This design was run with a modified .lib file in place of the original IHP SG13G2 PDK's. Gate delays, capacitances and power were changed (see the excerpt below), so these are not the results of the original IHP SG13G2. The PDK's .lef, .gds and wire RC files are unchanged.

File: config.mk
export PLATFORM = ihp-sg13g2
export DESIGN_NAME = rr_prio_enc
export DESIGN_NICKNAME = d
export VERILOG_FILES = /design/src/rtl/rr_prio_enc.sv
export SDC_FILE = /design/constraint.sdc
export NUM_CORES = 1
export LEC_CHECK = 0
export BUFFER_PORTS_ARGS = -buffer_cell sg13g2_buf_2
export CAP_MARGIN = 25
export CORE_MARGIN = 22
export CORE_UTILIZATION = 57
export CTS_CLUSTER_SIZE = 6
export DETAILED_ROUTE_END_ITERATION = 8
export GPL_TIMING_DRIVEN = 0
export LIB_FILES = /design/modified/sg13g2_stdcell_typ_1p20V_25C.lib
export PLACE_DENSITY = 0.88
export SYNTH_ARGS = -nofsm -noshare
export SYNTH_HDL_FRONTEND = slang
export SYNTH_SLANG_ARGS = --single-unit
File: constraint.sdc
create_clock -name clk -period 3.7 [get_ports clk]
set_clock_uncertainty 0.15 [all_clocks]
set_input_delay 0.37 -clock clk [delete_from_list [all_inputs] [get_ports clk]]
set_output_delay 0.37 -clock clk [all_outputs]
set_load 0.05 [all_outputs]
File: src/rtl/rr_prio_enc.sv
// Purpose: reduces a 2**I_LEN request vector to one winning index plus one-hot grant, rotating or fixed base.
// Latency: 1 clock from req sampled to registered result; one grant per clock while out_ready is high.
// Backpressure: out_valid & !out_ready stalls the stage, holding all outputs and ignoring req until it drains.
module rr_prio_enc #(
    parameter int I_LEN = 3,
    parameter bit RR    = 1'b1
) (
    input  logic                  clk,
    input  logic                  rst_n,
    input  logic [(1<<I_LEN)-1:0] req,
    input  logic                  out_ready,
    output logic                  out_valid,
    output logic [I_LEN-1:0]      out_idx,
    output logic [(1<<I_LEN)-1:0] out_onehot
);

    localparam int N = 1 << I_LEN;

    logic             accept;
    logic             load;
    logic [I_LEN-1:0] ptr;
    logic [I_LEN-1:0] next_after_idx;
    logic [I_LEN-1:0] base;
    logic [2*N-1:0]   req_dbl;
    logic [2*N-1:0]   req_shift;
    logic [N-1:0]     req_rot;
    logic [I_LEN-1:0] win_off;
    logic [I_LEN-1:0] winner;
    logic [N-1:0]     win_onehot;
    logic             any_req;

    assign accept         = out_valid & out_ready;
    assign load           = ~out_valid | out_ready;
    assign next_after_idx = out_idx + I_LEN'(1);
    assign any_req        = |req;

    // The base follows the grant being accepted this cycle, so a back-to-back reload is already fair.
    always_comb begin
        base = '0;
        if (RR) begin
            base = accept ? next_after_idx : ptr;
        end
    end

    // Rotate so the base lands at bit 0; the lowest set bit then gives the offset from the base.
    assign req_dbl   = {req, req};
    assign req_shift = req_dbl >> base;
    assign req_rot   = req_shift[N-1:0];

    always_comb begin
        win_off = '0;
        for (int i = N - 1; i >= 0; i--) begin
            if (req_rot[i]) begin
                win_off = I_LEN'(i);
            end
        end
    end

    assign winner = base + win_off;

    always_comb begin
        win_onehot         = '0;
        win_onehot[winner] = 1'b1;
    end

    always_ff @(posedge clk or negedge rst_n) begin
        if (!rst_n) begin
            out_valid  <= 1'b0;
            out_idx    <= '0;
            out_onehot <= '0;
        end else if (load) begin
            if (any_req) begin
                out_valid  <= 1'b1;
                out_idx    <= winner;
                out_onehot <= win_onehot;
            end else begin
                out_valid  <= 1'b0;
                out_onehot <= '0;
            end
        end
    end

    always_ff @(posedge clk or negedge rst_n) begin
        if (!rst_n) begin
            ptr <= '0;
        end else if (RR && accept) begin
            ptr <= next_after_idx;
        end
    end

endmodule

File: ihp-sg13g2_excerpts/config.mk
# Excerpt of ihp-sg13g2/config.mk
# The design's config.mk overrides what is set with ?=.
export DONT_USE_CELLS += \
sg13g2_lgcp_1 \
sg13g2_sighold \
sg13g2_slgcp_1 \
sg13g2_dfrbp_2
export MIN_ROUTING_LAYER    ?= Metal2
export MAX_ROUTING_LAYER    ?= Metal5
File: ihp-sg13g2_excerpts/tech.lef
# Excerpt of ihp-sg13g2/lef/sg13g2_tech.lef
LAYER Metal2
  TYPE ROUTING ;
  DIRECTION VERTICAL ;
  PITCH 0.48 ;
  WIDTH 0.20 ;
END Metal2
LAYER Metal3
  TYPE ROUTING ;
  DIRECTION HORIZONTAL ;
  PITCH 0.42 ;
  WIDTH 0.20 ;
END Metal3
LAYER Metal4
  TYPE ROUTING ;
  DIRECTION VERTICAL ;
  PITCH 0.48 ;
  WIDTH 0.20 ;
END Metal4
LAYER Metal5
  TYPE ROUTING ;
  DIRECTION HORIZONTAL ;
  PITCH 0.42 ;
  WIDTH 0.20 ;
END Metal5
# Excerpt of ihp-sg13g2/lef/sg13g2_stdcell.lef
SITE CoreSite
  CLASS CORE ;
  SIZE 0.48 BY 3.78 ;
END CoreSite
File: ihp-sg13g2_excerpts/setRC.tcl
# Excerpt of ihp-sg13g2/setRC.tcl
# Resistance in kohm and capacitance in pF, per um of wire. Final timing uses extracted values instead.
set_layer_rc -layer Metal2 -resistance 2.53519E-03 -capacitance 1.69121E-04
set_layer_rc -layer Metal3 -resistance 1.54329E-03 -capacitance 1.82832E-04
set_layer_rc -layer Metal4 -resistance 6.31424E-04 -capacitance 1.66454E-04
set_layer_rc -layer Metal5 -resistance 6.84051E-04 -capacitance 8.57431E-05
set_wire_rc -signal -resistance 2.07259E-03 -capacitance 1.73072E-04
set_wire_rc -clock -resistance 2.48603E-03 -capacitance 1.44812E-04
File: ihp-sg13g2_excerpts/modified/cells.lib
/* Modified .lib (not the original IHP SG13G2 values) */
/* An excerpt, not the whole library; the values are the modified ones that the flow read. Cells:
   for some kinds of gate, the type with the most total area after synthesis of run 1. It also
   covers part of the worst setup path after layout of run 1. Delay tables are given for some arcs
   of that path, cut to the rows and columns near its slews and loads. Where several tables fit an
   arc's edges, the slowest sets its delay; tables that set no delay on this path are left out. The
   other tables are samples, cut to their first index points. Everything else is left out. */
/* /design/modified/sg13g2_stdcell_typ_1p20V_25C.lib (modified) */
library (sg13g2_stdcell_typ_1p20V_25C) {
  delay_model : table_lookup;
  capacitive_load_unit (1,pf);
  leakage_power_unit : "1pW";
  time_unit : "1ns";
  voltage_unit : "1V";
  nom_voltage : 1.2;
  power_lut_template (POWER_7x7ds1) {
    variable_1 : input_transition_time;
    variable_2 : total_output_net_capacitance;
  }
  lu_table_template (TIMING_DELAY_7x7ds1) {
    variable_1 : input_net_transition;
    variable_2 : total_output_net_capacitance;
  }
  power_lut_template (passive_POWER_7x1ds1) {
    variable_1 : input_transition_time;
  }
  cell (sg13g2_a21oi_1) {
    area : 9.072;
    cell_leakage_power : 88.1473;
    pin (Y) {
      direction : "output";
      function : "!((A1*A2)+B1)";
      max_capacitance : 0.3;
      timing () {
        related_pin : "A2";
        timing_sense : negative_unate;
        timing_type : combinational;
        cell_rise (TIMING_DELAY_7x7ds1) {
          index_1 ("0.0966, 0.174");
          index_2 ("0.001, 0.0234");
          values ( \
            "0.0922682, 0.243797", \
            "0.111151, 0.274698" \
          );
        }
      }
    }
    pin (A1) {
      direction : "input";
      capacitance : 0.00379754;
    }
    pin (A2) {
      direction : "input";
      capacitance : 0.00384236;
    }
    pin (B1) {
      direction : "input";
      capacitance : 0.00362665;
    }
  }
  cell (sg13g2_and2_2) {
    area : 10.8864;
    cell_leakage_power : 222.939;
    pin (X) {
      direction : "output";
      function : "(A*B)";
      max_capacitance : 0.6;
      timing () {
        related_pin : "B";
        timing_sense : positive_unate;
        timing_type : combinational;
        cell_fall (TIMING_DELAY_7x7ds1) {
          index_1 ("0.0966, 0.174, 0.3294");
          index_2 ("0.001, 0.0468");
          values ( \
            "0.171219, 0.269532", \
            "0.213343, 0.314704", \
            "0.275955, 0.383586" \
          );
        }
      }
    }
    pin (A) {
      direction : "input";
      capacitance : 0.00307175;
    }
    pin (B) {
      direction : "input";
      capacitance : 0.0030894;
    }
  }
  cell (sg13g2_buf_16) {
    area : 45.36;
    pin (X) {
      direction : "output";
      function : "A";
      max_capacitance : 4.8;
      timing () {
        related_pin : "A";
        timing_sense : positive_unate;
        timing_type : combinational;
        cell_rise (TIMING_DELAY_7x7ds1) {
          index_1 ("0.0186, 0.0966");
          index_2 ("0.001, 0.3744, 0.624");
          values ( \
            "0.0895514, 0.207907, 0.278405", \
            "0.149776, 0.270042, 0.34039" \
          );
        }
      }
    }
    pin (A) {
      direction : "input";
      capacitance : 0.0184139;
    }
  }
  cell (sg13g2_buf_8) {
    area : 23.5872;
    cell_leakage_power : 491.81;
    pin (X) {
      direction : "output";
      function : "A";
      max_capacitance : 2.4;
    }
    pin (A) {
      direction : "input";
      capacitance : 0.00925104;
    }
  }
  cell (sg13g2_dfrbpq_1) {
    area : 48.9888;
    cell_leakage_power : 331.835;
    pin (Q) {
      direction : "output";
      function : "IQ";
      max_capacitance : 0.3;
      timing () {
        related_pin : "CLK";
        timing_sense : non_unate;
        timing_type : rising_edge;
        cell_fall (TIMING_DELAY_7x7ds1) {
          index_1 ("0.0186, 0.0966");
          index_2 ("0.0234, 0.039, 0.0648");
          values ( \
            "0.263489, 0.307101, 0.379082", \
            "0.311035, 0.35482, 0.426763" \
          );
        }
      }
    }
    pin (CLK) {
      direction : "input";
      capacitance : 0.00296356;
      internal_power () {
        rise_power (passive_POWER_7x1ds1) {
          index_1 ("0.0186, 0.0966");
          values ( \
            "0.00883744, 0.0085284" \
          );
        }
      }
    }
    pin (D) {
      direction : "input";
      capacitance : 0.00151899;
    }
    pin (RESET_B) {
      direction : "input";
      capacitance : 0.00544273;
    }
    ff (IQ,IQN) {
      clear : "RESET_B'";
      clocked_on : "CLK";
      next_state : "D";
    }
  }
  cell (sg13g2_inv_1) {
    area : 5.4432;
    cell_leakage_power : 45.9923;
    pin (Y) {
      direction : "output";
      function : "!(A)";
      max_capacitance : 0.3;
      timing () {
        related_pin : "A";
        timing_sense : negative_unate;
        timing_type : combinational;
        cell_rise (TIMING_DELAY_7x7ds1) {
          index_1 ("0.0186, 0.0966, 0.174");
          index_2 ("0.001, 0.0234");
          values ( \
            "0.0178913, 0.0738603", \
            "0.0346551, 0.11082", \
            "0.0430296, 0.140096" \
          );
        }
      }
    }
    pin (A) {
      direction : "input";
      capacitance : 0.00283878;
    }
  }
  cell (sg13g2_mux2_1) {
    area : 18.144;
    pin (X) {
      direction : "output";
      function : "(!S*A0)+(S*A1)";
      max_capacitance : 0.3;
      timing () {
        related_pin : "A0";
        timing_sense : positive_unate;
        timing_type : combinational;
        cell_fall (TIMING_DELAY_7x7ds1) {
          index_1 ("0.0186, 0.0966");
          index_2 ("0.001, 0.0234");
          values ( \
            "0.0894106, 0.157887", \
            "0.11848, 0.18796" \
          );
        }
      }
    }
    pin (A0) {
      direction : "input";
      capacitance : 0.00314202;
    }
    pin (A1) {
      direction : "input";
      capacitance : 0.00325961;
    }
    pin (S) {
      direction : "input";
      capacitance : 0.00570685;
    }
  }
  cell (sg13g2_mux4_1) {
    area : 38.1024;
    cell_leakage_power : 548.67;
    pin (X) {
      direction : "output";
      function : "(A0*(!S0*!S1))+(A1*(S0*!S1))+(A2*(!S0*S1))+(A3*(S0*S1))";
      max_capacitance : 0.3;
      internal_power () {
        related_pin : "S1";
        rise_power (POWER_7x7ds1) {
          index_1 ("0.0186, 0.0966");
          index_2 ("0.001, 0.0234");
          values ( \
            "0.00386696, 0.00402255", \
            "0.00401953, 0.00420798" \
          );
        }
      }
    }
    pin (A0) {
      direction : "input";
      capacitance : 0.00314411;
    }
    pin (A1) {
      direction : "input";
      capacitance : 0.00311851;
    }
    pin (A2) {
      direction : "input";
      capacitance : 0.00314259;
    }
    pin (A3) {
      direction : "input";
      capacitance : 0.00321238;
    }
    pin (S0) {
      direction : "input";
      capacitance : 0.00932112;
    }
    pin (S1) {
      direction : "input";
      capacitance : 0.0056704;
    }
  }
  cell (sg13g2_nand2_1) {
    area : 7.2576;
    cell_leakage_power : 94.2449;
    pin (Y) {
      direction : "output";
      function : "!(A*B)";
      max_capacitance : 0.3;
      timing () {
        related_pin : "A";
        timing_sense : negative_unate;
        timing_type : combinational;
        cell_fall (TIMING_DELAY_7x7ds1) {
          index_1 ("0.0966, 0.174, 0.3294, 0.6408");
          index_2 ("0.001, 0.0234");
          values ( \
            "0.0809847, 0.253366", \
            "0.100632, 0.307833", \
            "0.127501, 0.393447", \
            "0.165604, 0.519779" \
          );
        }
      }
      internal_power () {
        related_pin : "B";
        rise_power (POWER_7x7ds1) {
          index_1 ("0.0186, 0.0966, 0.174");
          index_2 ("0.001, 0.0234, 0.039");
          values ( \
            "0.000920712, 0.00099035, 0.000978701", \
            "0.000848707, 0.000926098, 0.00092855", \
            "0.000903619, 0.00089699, 0.000914506" \
          );
        }
      }
    }
    pin (A) {
      direction : "input";
      capacitance : 0.00279935;
    }
    pin (B) {
      direction : "input";
      capacitance : 0.00288878;
    }
  }
  cell (sg13g2_nor2b_1) {
    area : 9.072;
    cell_leakage_power : 110.719;
    pin (Y) {
      direction : "output";
      function : "!(A+!B_N)";
      max_capacitance : 0.3;
      timing () {
        related_pin : "A";
        timing_sense : negative_unate;
        timing_type : combinational;
        cell_rise (TIMING_DELAY_7x7ds1) {
          index_1 ("0.0186, 0.0966, 0.174");
          index_2 ("0.001, 0.0234");
          values ( \
            "0.0469783, 0.223557", \
            "0.077478, 0.270469", \
            "0.0939197, 0.314947" \
          );
        }
      }
    }
    pin (A) {
      direction : "input";
      capacitance : 0.00245572;
    }
    pin (B_N) {
      direction : "input";
      capacitance : 0.00190338;
    }
  }
  cell (sg13g2_o21ai_1) {
    area : 9.072;
    cell_leakage_power : 126.64;
    pin (Y) {
      direction : "output";
      function : "!((A1+A2)*B1)";
      max_capacitance : 0.3;
      timing () {
        related_pin : "A2";
        timing_sense : negative_unate;
        timing_type : combinational;
        cell_rise (TIMING_DELAY_7x7ds1) {
          index_1 ("0.0186, 0.0966, 0.174");
          index_2 ("0.001, 0.0234");
          values ( \
            "0.0690109, 0.25531", \
            "0.103719, 0.297351", \
            "0.12808, 0.338418" \
          );
        }
      }
    }
    pin (A1) {
      direction : "input";
      capacitance : 0.00300068;
    }
    pin (A2) {
      direction : "input";
      capacitance : 0.00297313;
    }
    pin (B1) {
      direction : "input";
      capacitance : 0.00285657;
    }
  }
  cell (sg13g2_or2_1) {
    area : 9.072;
    pin (X) {
      direction : "output";
      function : "(A+B)";
      max_capacitance : 0.3;
      timing () {
        related_pin : "B";
        timing_sense : positive_unate;
        timing_type : combinational;
        cell_fall (TIMING_DELAY_7x7ds1) {
          index_1 ("0.0186, 0.0966");
          index_2 ("0.001, 0.0234");
          values ( \
            "0.121283, 0.212621", \
            "0.166348, 0.258906" \
          );
        }
      }
    }
    pin (A) {
      direction : "input";
      capacitance : 0.00229594;
    }
    pin (B) {
      direction : "input";
      capacitance : 0.00213632;
    }
  }
  cell (sg13g2_or2_2) {
    area : 10.8864;
    cell_leakage_power : 134.495;
    pin (X) {
      direction : "output";
      function : "(A+B)";
      max_capacitance : 0.6;
    }
    pin (A) {
      direction : "input";
      capacitance : 0.00228416;
    }
    pin (B) {
      direction : "input";
      capacitance : 0.00212378;
    }
  }
  cell (sg13g2_xor2_1) {
    area : 14.5152;
    cell_leakage_power : 114.587;
    pin (X) {
      direction : "output";
      function : "(A^B)";
      max_capacitance : 0.3;
      timing () {
        related_pin : "B";
        timing_sense : positive_unate;
        timing_type : combinational;
        when : "!A";
        cell_rise (TIMING_DELAY_7x7ds1) {
          index_1 ("0.0966, 0.174");
          index_2 ("0.001, 0.0234, 0.039");
          values ( \
            "0.111485, 0.248678, 0.342782", \
            "0.133841, 0.271114, 0.365207" \
          );
        }
      }
    }
    pin (A) {
      direction : "input";
      capacitance : 0.00557291;
    }
    pin (B) {
      direction : "input";
      capacitance : 0.00498154;
    }
  }
}
Results with the modified .lib:
# ---- The excerpt's cells in the synthesized netlist of run 1
# cell_type count total_area_um2
set synth_cell_usage {}
lappend synth_cell_usage {dfrbpq_1 15 734.8}
lappend synth_cell_usage {mux4_1 9 342.9}
lappend synth_cell_usage {nand2_1 15 108.9}
lappend synth_cell_usage {o21ai_1 12 108.9}
lappend synth_cell_usage {mux2_1 5 90.7}
lappend synth_cell_usage {buf_8 3 70.8}
lappend synth_cell_usage {xor2_1 4 58.1}
lappend synth_cell_usage {a21oi_1 6 54.4}
lappend synth_cell_usage {inv_1 10 54.4}
lappend synth_cell_usage {buf_16 1 45.4}
lappend synth_cell_usage {nor2b_1 5 45.4}
lappend synth_cell_usage {and2_2 1 10.9}
lappend synth_cell_usage {or2_2 1 10.9}
lappend synth_cell_usage {or2_1 1 9.1}
lappend synth_cell_usage {{types not in the excerpt (14)} 39 511.7}
lappend synth_cell_usage {{all cells} 127 2257.1}

# ---- Worst setup path after layout of run 1, arc by arc
# With extracted wires. A load is pins plus wire; the timer also models wire resistance, so a delay can differ from the table's value at that load.
dict set report layout_path_start {
  path_kind {register to register}
  launch_clock_arrival_ns 0.3149
}
# cell_type pins edge_in_out wire_delay_in_ns input_transition_ns load_pF cell_delay_ns t_out_ns
set layout_path_arcs {}
lappend layout_path_arcs {dfrbpq_1 {CLK to Q} {rise to fall} 0.0000 0.0816 0.0251 0.3066 0.6215}
lappend layout_path_arcs {and2_2 {B to X} {fall to fall} 0.0001 0.1043 0.0156 0.2068 0.8285}
lappend layout_path_arcs {o21ai_1 {A2 to Y} {fall to rise} 0.0001 0.0598 0.0130 0.1889 1.0175}
lappend layout_path_arcs {buf_8 {A to X} {rise to rise} 0.0002 0.1886 0.0835 0.2484 1.2662}
lappend layout_path_arcs {buf_16 {A to X} {rise to rise} 0.0005 0.0932 0.0195 0.1530 1.4197}
lappend layout_path_arcs {buf_1 {A to X} {rise to rise} 0.0002 0.0358 0.0678 0.3936 1.8135}
lappend layout_path_arcs {mux4_1 {S1 to X} {rise to fall} 0.0020 0.4477 0.0124 0.2294 2.0449}
lappend layout_path_arcs {mux2_1 {A0 to X} {fall to fall} 0.0002 0.0672 0.0131 0.1448 2.1899}
lappend layout_path_arcs {or2_1 {B to X} {fall to fall} 0.0001 0.0587 0.0081 0.1737 2.3638}
lappend layout_path_arcs {o21ai_1 {A1 to Y} {fall to rise} 0.0001 0.0591 0.0093 0.1658 2.5296}
lappend layout_path_arcs {nand3b_1 {C to Y} {rise to fall} 0.0000 0.1470 0.0055 0.1929 2.7226}
lappend layout_path_arcs {a21oi_1 {A2 to Y} {fall to rise} 0.0000 0.1404 0.0074 0.1480 2.8706}
lappend layout_path_arcs {xor2_1 {B to X} {rise to rise} 0.0001 0.1045 0.0209 0.2355 3.1062}
lappend layout_path_arcs {nand2_1 {A to Y} {rise to fall} 0.0002 0.2426 0.0100 0.2065 3.3129}
lappend layout_path_arcs {o21ai_1 {A2 to Y} {fall to rise} 0.0001 0.1583 0.0045 0.1555 3.4684}
dict set report layout_path_end {
  arrival_ns 3.4685
  required_ns 3.6991
  setup_slack_ns 0.2306
}

Results with the modified .lib:
==> reports/metrics.yaml, run 1 <==
yosys:
  synth_xor_area_share_pct: 3.86
  muxShareOfSynthArea_pct: 27.2
  synthSimpleGateAreaFrac_pct: 16.8
  synth_cells: 127
  synth_comb_area_leader: "multiplexers"
  synth_fp_nets: 138
  avgSynthCellArea_um2: 17.8
  syn-cell-area_um2: 2260
  ys_ff_latch: 15
  synth-compound-area-share_pct: 10.8
  synth-seq-area-share_pct: 32.6
  ys_types: 28
  yosys_warnings: 1
sta:
  drv_fanout: 0
  tns_ns: 0
  slew_violations: 0
  min_period_over_period_pct: 93.8
  setup_viol: 0
  rsz0062_at_grt: "no"
  period_minus_slack_ns: 3.47
  hold_ws_ns: 0.244
  tightest_slew_ns: 0.448
  fmax_ghz: 0.288
  relSlewSlack_pct: 82.1
  hold_viol: 0
worst_setup_path:
  critPathMaxFanout: 8
  crit_type: "reg2reg"
  cp.required_ns: 3.70
  worstPathArrival_ns: 3.47
  start_kind: "flip-flop"
  critPathCaptureType: "flip-flop"
global_route:
  grt_start_max_net_pins: 9
  grt_pass1_wl_mm: 6.71
  antenna_found_initial: 0
  grt-ovfl-total: 0
  grtUsageTotal_pct: 5.56
  grt_pass1_vias: 1100
route:
  wl_mm: 4.31
  final_antenna_net_count: 0
  drt_iter0_drc: 63
  vias: 1074
  avgRoutedWirePerCell_um: 26.7
  drc: 0
  firstDrtPassIters: 4
  viasPerCell: 6.67
placed_design:
  place_congestion: 0.562
  dpl_cell_area_um2: 2500
  portBuffers: 22
  dp_hpwl_mm: 3.53
power:
  power_frac_seq_pct: 26.7
  p_clk_share_pct: 5.8
  irDropWorstVdd_mv: 5.11
  power.leakage_nw: 71.9
  p_per_area_nw_per_um2: 376
  p_sw_mw: 0.465
  p_comb_share_pct: 67.5
  p_int_mw: 0.495
  swShare_pct: 48.5
clocking:
  cts_sinks: 15
  cts_resized: 0
  clk_pin_slew_ns: 0.09
  ctsHoldBuffers: 0
  clockRootBuffer: "buf_2"
  cts_setup_buffers: 0
  worstSkewPairLatency_ns: 0.33
  htree_levels: 2
  clockBufferDepth: 2
  cts_tree: "done"
  numCtsBuffers: 5
status:
  status: "completed"
die:
  taps: 0
  dieWidth_um: 107
  die_y_um: 107
  fp.coreArea_um2: 3770
  fp-row-count: 16
  initial_utilization_pct: 59.8
  pin_count: 23
  fp.dieArea_um2: 11400
final_layout:
  finalInstanceArea_um2: 2550
  n_fill_cell: 195
  antenna_cells: 0
  postLayoutCoreUtil_pct: 67.6
  multi_input_area_um2: 1320
  nets: 173
  syn2layout_area_growth_pct: 13.0
  layout-drive-gt1-share_pct: 29.8
  regArea_um2: 735
worst_hold_path:
  hold_path.class: "reg2reg"
flow_run:
  cap_violations: 0
[synth_stat cells]
master / instances / area [um2]
buf_8: 3 / 70.8
nand3_1: 1 / 9.07
xor2_1: 4 / 58.1
a221oi_1: 2 / 29.0
or2_1: 1 / 9.07
inv_1: 10 / 54.4
buf_16: 1 / 45.4
nor2_1: 6 / 43.5
a21oi_1: 6 / 54.4
nand2_2: 1 / 10.9
nand2b_2: 1 / 14.5
nand2_1: 15 / 109
nor2b_1: 5 / 45.4
and2_1: 1 / 9.07
xnor2_1: 2 / 29.0
dfrbpq_1: 15 / 735
o21ai_1: 12 / 109
nor4_1: 3 / 32.7
nand3b_1: 2 / 25.4
mux4_1: 9 / 343
and2_2: 1 / 10.9
buf_4: 2 / 29.0
a21o_1: 4 / 50.8
mux2_1: 5 / 90.7
nand2b_1: 3 / 27.2
or2_2: 1 / 10.9
nor2_2: 2 / 21.8
mux2_2: 9 / 180
[power groups by stage]
stage          logic, mW  registers [mW]  clock network [mW]
3_5_place_dp       0.644           0.260                   0
5_1_grt            0.701           0.260              0.0629
3_3_place_gp       0.604           0.259                   0
4_1_cts            0.647           0.256              0.0558
2_1_floorplan      0.453           0.313                   0
6_report           0.648           0.256              0.0559
[layout by cell type (no fill, tap or decap), types with 2 or more instances in the layout]
cell type / Yosys / final
nor2_2: 2 / 2
mux2_1: 5 / 5
buf_1: 0 / 6
a221oi_1: 2 / 2
nand2b_1: 3 / 3
o21ai_1: 12 / 12
xor2_1: 4 / 4
buf_4: 2 / 2
nor2_1: 6 / 6
nand3b_1: 2 / 2
a21o_1: 4 / 4
dfrbpq_1: 15 / 15
buf_8: 3 / 3
xnor2_1: 2 / 2
nand2_1: 15 / 15
mux2_2: 9 / 9
a21oi_1: 6 / 6
nor4_1: 3 / 3
buf_2: 0 / 27
mux4_1: 9 / 9
nor2b_1: 5 / 5
inv_1: 10 / 11
[sequential cells by signal, indices dropped and copies added, names as in the netlist]
| name | count |
|---|---|
| out_onehot | 8 |
| ptr | 3 |
| out_valid | 1 |
| out_idx | 3 |
[final cells by class]
type | count | share of cell area (%)
repair buffers | 28 | 9.53
flip-flops and latches | 15 | 28.8
multi-input cells | 96 | 51.8
plain buffers | 6 | 5.69
clock buffers | 5 | 1.78
inverters | 10 | 2.13
clock inverters | 1 | 0.213
[kinds of logic (layout without fill, tap and decap cells)]
logic type	after synthesis	count (layout)
buffers and inverters	16	50
muxes	23	23
and+or+nand+nor	43	43
AOI/OAI and AO/OA	24	24
DFF	15	15
xor gates and xnor gates	6	6
[metrics by stage]
step                      power, mW  worst slack [ns]  cells
final                         0.960             0.231    161
after floorplan               0.766             0.907    127
after global routing           1.02            0.0744    161
after global placement        0.862             0.694    149
after CTS                     0.959             0.254    161
after detailed placement      0.904             0.118    155
[final timing paths]
kind	startpoint	endpoint	slack, ns	cells after the start
max	out_valid$_DFFE_PN0P_	out_onehot[6]$_DFFE_PN0P_	0.23	14
min	out_onehot[4]$_DFFE_PN0P_	out_onehot[4]$_DFFE_PN0P_	0.24	2
max reg2reg	out_valid$_DFFE_PN0P_	out_onehot[6]$_DFFE_PN0P_	0.23	14
min reg2reg	out_onehot[4]$_DFFE_PN0P_	out_onehot[4]$_DFFE_PN0P_	0.24	2
max in group asynchronous	rst_n	ptr[2]$_DFF_PN0_	2.75	2
min in group asynchronous	rst_n	out_onehot[4]$_DFFE_PN0P_	0.56	2
[routing by layer]
metal   wire length (um)  vias up  share of wire [%]  GRT usage, %
Metal5                 0        -                  0             0
Metal4               124        0                2.9             0
Metal3              1770       26                 41          8.03
Metal2              2410      510                 56          15.2
Metal1                 -      538                  -             -
[worst max-delay path, cell delays in order, from the launching register on]
cell and delay [ns]:
dfrbpq_1 0.31, and2_2 0.21, o21ai_1 0.19, buf_8 0.25, buf_16 0.15, buf_1 0.39
mux4_1 0.23, mux2_1 0.14, or2_1 0.17, o21ai_1 0.17, nand3b_1 0.19, a21oi_1 0.15
xor2_1 0.24, nand2_1 0.21, o21ai_1 0.16
Power figures use the tool's default switching activity.
==> run 2: changes to the inputs <==
- PLACE_DENSITY: 0.88 -> 0.81
- SLEW_MARGIN: default -> 30
Results with the modified .lib:
==> run 2 against run 1 <==
Flip-flop and latch count did not move. Via count fell by 3.4%. Clock power fell by 2%. Global-route usage barely moved. Wire length fell by 3.1%. Sequential power barely moved. Non-clock buffer count did not move. Worst setup slack improved by 0.058 ns. Combinational power barely moved. Power barely moved. Register-to-register slack improved by 0.06 ns. Critical path depth did not move. Largest cell class unchanged.
==> reports/metrics.yaml, run 2 (same netlist as run 1, synthesis figures left out) <==
route:
  avgRoutedWirePerCell_um: 25.9
  firstDrtPassIters: 4
  drt_iter0_drc: 64
  drc: 0
  wl_mm: 4.17
  vias: 1038
  viasPerCell: 6.45
  final_antenna_net_count: 0
final_layout:
  nets: 173
  antenna_cells: 0
  largest_register_ffs: 8
  final_cell_mix: "buf_2 (27), nand2_1 (15), dfrbpq_1 (15)"
  largest_register: "out_onehot"
  finalInstanceArea_um2: 2550
  syn2layout_area_growth_pct: 13.0
  layout-drive-gt1-share_pct: 29.8
  layout_commonest_cell: "buf_2"
  largestRegisters: "out_onehot x8, out_idx x3, ptr x3"
clocking:
  cts_tree: "done"
  worstSkewPairLatency_ns: 0.33
  htree_levels: 2
  numCtsBuffers: 5
  clk_pin_slew_ns: 0.08
  cts_setup_buffers: 0
  cts_sinks: 15
  clockRootBuffer: "buf_2"
  ctsHoldBuffers: 0
  cts_resized: 0
  clockBufferDepth: 2
power:
  p_per_area_nw_per_um2: 376
  power.leakage_nw: 71.3
  irDropWorstVdd_mv: 3.70
global_route:
  antenna_found_initial: 0
  metal2_usage_pct: 14.7
  grtUsageTotal_pct: 5.52
  busiest_layer: "Metal2"
  grt.metal4_usage_pct: 0
  globalRoutemetal3Util_pct: 8.26
  grt_pass1_vias: 1099
  grt-ovfl-total: 0
  grt_pass1_wl_mm: 6.69
  grt_start_max_net_pins: 9
sta:
  min_period_over_period_pct: 92.2
  hold_ws_ns: 0.238
  tightest_slew_ns: 0.429
  hold_viol: 0
  tns_ns: 0
  fmax_ghz: 0.293
  setup_ws_ns: 0.289
  relSlewSlack_pct: 82.9
  period_minus_slack_ns: 3.41
  setup_viol: 0
  drv_fanout: 0
  rsz0062_at_grt: "no"
  slew_violations: 0
worst_setup_path:
  worstPathArrival_ns: 3.42
  crit_type: "reg2reg"
  slowest_delay_ns: 0.38
  crit_chain: "and2_2, o21ai_1, buf_8, buf_16, buf_1, mux4_1, mux2_1, or2_1, o21ai_1, nand3b_1, a21oi_1, xor2_1, nand2_1, o21ai_1"
  slowest_stage: "buf_1"
  cp.required_ns: 3.71
  critPathCaptureType: "flip-flop"
  cpMostUsedCell: "o21ai_1"
  start_kind: "flip-flop"
  critPathMaxFanout: 8
flow_run:
  cap_violations: 0
placed_design:
  portBuffers: 22
  place_ws_ns: 0.140
  place_congestion: 0.489
  dpl_cell_area_um2: 2500
  dp_hpwl_mm: 3.38
die:
  taps: 0
  fp.dieArea_um2: 11400
  die_y_um: 107
  fp-row-count: 16
  dieWidth_um: 107
  pin_count: 23
  initial_utilization_pct: 59.8
  fp.coreArea_um2: 3770
worst_hold_path:
  hold_path.class: "reg2reg"
status:
  status: "completed"
run 2: layout make-up:
cell class / instances / area [um2]
multi-input combinational: 96 / 1320
clock inverter: 1 / 5.44
buffer: 6 / 145
sequential: 15 / 735
clock buffer: 5 / 45.4
timing repair buffer: 28 / 243
inverter: 10 / 54.4
fill: 202 / 1220
run 2: layer usage:
metal	part of all wire (%)	wire length, um
Metal4	2.7	112
Metal5	0	0
Metal2	57	2370
Metal3	40	1690
run 2: stage by stage:
step	total power, mW	std cells	util, %
2_1_floorplan	0.766	127	-
3_3_place_gp	0.867	149	65.1
3_5_place_dp	0.902	155	66.3
4_1_cts	0.960	161	67.6
5_1_grt	1.03	161	67.6
6_report	0.960	161	67.6
run 2: power breakdown:
group	total (mW)	internal, mW	switching (mW)
clock network	0.0546	0.0164	0.0381
logic	0.650	0.242	0.407
registers	0.256	0.237	0.0190
total	0.960	0.495	0.465
run 2: worst paths after layout:
kind / startpoint / endpoint / slack (ns) / cells after the start
worst max-delay path: out_valid$_DFFE_PN0P_ / out_onehot[2]$_DFFE_PN0P_ / 0.29 / 14
worst min-delay path: out_onehot[5]$_DFFE_PN0P_ / out_onehot[5]$_DFFE_PN0P_ / 0.24 / 2
worst max register to register: out_valid$_DFFE_PN0P_ / out_onehot[2]$_DFFE_PN0P_ / 0.29 / 14
worst min register to register: out_onehot[5]$_DFFE_PN0P_ / out_onehot[5]$_DFFE_PN0P_ / 0.24 / 2
max in group asynchronous: rst_n / out_onehot[3]$_DFFE_PN0P_ / 2.32 / 3
min in group asynchronous: rst_n / out_idx[2]$_DFFE_PN0P_ / 0.55 / 2
run 2: worst max-delay path, delay by kind of cell, from the launching register on:
| family | cells | cell delay, ns |
|---|---|---|
| muxes | 2 | 0.37 |
| xor gates and xnor gates | 1 | 0.25 |
| buffers and inverters | 3 | 0.77 |
| and+or+nand+nor | 4 | 0.77 |
| AOI/OAI and AO/OA | 4 | 0.63 |
| DFF | 1 | 0.30 |
==> run 3: changes to the inputs <==
- BUFFER_PORTS_ARGS: -buffer_cell sg13g2_buf_2 -> -buffer_cell sg13g2_buf_4
- SKIP_LAST_GASP: default -> 1
Results with the modified .lib:
==> run 3 against run 2 <==
Hold slack improved by 0.0091 ns. Sequential share of layout area decreased by 1.3 points. Power increased by 0.84%. Critical path depth unchanged. Combinational power increased by 1%. Worst setup slack improved by 0.11 ns. Final cell count unchanged. Critical endpoint is now out_onehot[6]$_DFFE_PN0P_. Via count decreased by 1.9%. Design area increased by 4.8%. Flip-flop and latch count unchanged. Utilization increased by 3.2 points. Register-to-register slack improved by 0.11 ns.
==> reports/metrics.yaml, run 3 (same netlist as run 1, synthesis figures left out) <==
status:
  status: "completed"
global_route:
  grt_pass1_vias: 1109
  grt_pass1_wl_mm: 6.88
  antenna_found_initial: 0
  grt-ovfl-total: 0
  grtUsageTotal_pct: 5.66
  grt_start_max_net_pins: 9
sta:
  min_period_over_period_pct: 89.3
  period_minus_slack_ns: 3.30
  drv_fanout: 0
  rsz0062_at_grt: "no"
  slew_violations: 0
  relSlewSlack_pct: 83.4
  setup_viol: 0
  hold_viol: 0
  fmax_ghz: 0.303
  tightest_slew_ns: 0.416
  tns_ns: 0
worst_hold_path:
  hp-start: "out_onehot[3]$_DFFE_PN0P_"
  holdPathStages: 2
  hold_path.class: "reg2reg"
final_layout:
  multi_input_area_um2: 1320
  layout-drive-gt1-share_pct: 30.4
  largest_register: "out_onehot"
  n_fill_cell: 180
  largest_register_ffs: 8
  nets: 173
  regArea_um2: 735
  antenna_cells: 0
  postLayoutCoreUtil_pct: 70.8
  final_cell_mix: "buf_4 (24), nand2_1 (15), dfrbpq_1 (15)"
  syn2layout_area_growth_pct: 18.4
  largestRegisters: "out_onehot x8, out_idx x3, ptr x3"
  layout_commonest_cell: "buf_4"
route:
  final_antenna_net_count: 0
  avgRoutedWirePerCell_um: 26.2
  drc: 0
  firstDrtPassIters: 4
  viasPerCell: 6.32
  wl_mm: 4.22
  drt_iter0_drc: 42
  vias: 1018
power:
  irDropWorstVdd_mv: 3.79
  power.leakage_nw: 69.5
  p_per_area_nw_per_um2: 362
die:
  taps: 0
  dieWidth_um: 107
  fp-row-count: 16
  fp.dieArea_um2: 11400
  die_y_um: 107
  fp.coreArea_um2: 3770
  initial_utilization_pct: 59.8
  pin_count: 23
placed_design:
  portBuffers: 22
  place_congestion: 0.488
  dp_hpwl_mm: 3.48
worst_setup_path:
  r2r_setup_slack_ns: 0.40
  worstPathArrival_ns: 3.31
  critPathCaptureType: "flip-flop"
  rr_startpoint: "out_valid$_DFFE_PN0P_"
  start_kind: "flip-flop"
  crit_start: "out_valid$_DFFE_PN0P_"
  crit_type: "reg2reg"
  r2r_cells: 14
  critPathMaxFanout: 8
  cp.required_ns: 3.70
flow_run:
  cap_violations: 0
clocking:
  numCtsBuffers: 5
  clockRootBuffer: "buf_2"
  cts_tree: "done"
  worstSkewPairLatency_ns: 0.34
  clockBufferDepth: 2
  clk_pin_slew_ns: 0.08
  htree_levels: 2
  cts_sinks: 15
## run 3: stage by stage
stage / area (um2) / setup WS, ns / hold slack (ns) / power (mW) / std cells
final: 2670 / 0.395 / 0.248 / 0.968 / 161
after global routing: 2670 / 0.140 / 0.281 / 1.04 / 161
after CTS: 2670 / 0.244 / 0.251 / 0.968 / 161
after detailed placement: 2620 / 0.137 / 0.222 / 0.914 / 155
after global placement: 2580 / 0.701 / 0.213 / 0.881 / 149
after floorplan: 2260 / 0.907 / 0.342 / 0.766 / 127
## run 3: path summary, 6_finish.rpt
kind                                             end
max                        out_onehot[6]$_DFFE_PN0P_
min in group asynchronous     out_idx[2]$_DFFE_PN0P_
max reg2reg                out_onehot[6]$_DFFE_PN0P_
min                        out_onehot[3]$_DFFE_PN0P_
min reg2reg                out_onehot[3]$_DFFE_PN0P_
max in group asynchronous  out_onehot[1]$_DFFE_PN0P_
## run 3: layer usage
metal	GRT usage, %	vias up	wire [um]
Metal1	-	538	-
Metal2	15.4	472	2470
Metal3	8.26	8	1730
Metal4	0	0	23
Metal5	0	-	0
## run 3: critical path, stage by stage, from the launching register on
cell and delay [ns]:
dfrbpq_1 0.31, and2_2 0.21, o21ai_1 0.18, buf_8 0.25
buf_16 0.15, buf_2 0.26, mux4_1 0.19, mux2_1 0.15
or2_1 0.18, o21ai_1 0.15, nand3b_1 0.18, a21oi_1 0.14
xor2_1 0.25, nand2_1 0.20, o21ai_1 0.17
## run 3: cell type report
cell class / count / share of cell area, %
clock buffers: 5 / 1.70
multi-input cells: 96 / 49.5
plain buffers: 6 / 5.43
repair buffers: 28 / 13.6
flip-flops and latches: 15 / 27.5
clock inverters: 1 / 0.204
inverters: 10 / 2.04
## run 3: where the power goes
group / internal [mW] / switching [mW] / total (mW)
registers: 0.237 / 0.0209 / 0.258
logic: 0.253 / 0.404 / 0.657
clock network: 0.0164 / 0.0372 / 0.0537
total: 0.506 / 0.462 / 0.968
## run 3: what timing repair did
item | in CTS | in global routing
setup endpoints to repair | 0 | 1
hold buffers | 0 | 0
resized for setup | 0 | 1
setup buffers | 0 | 0
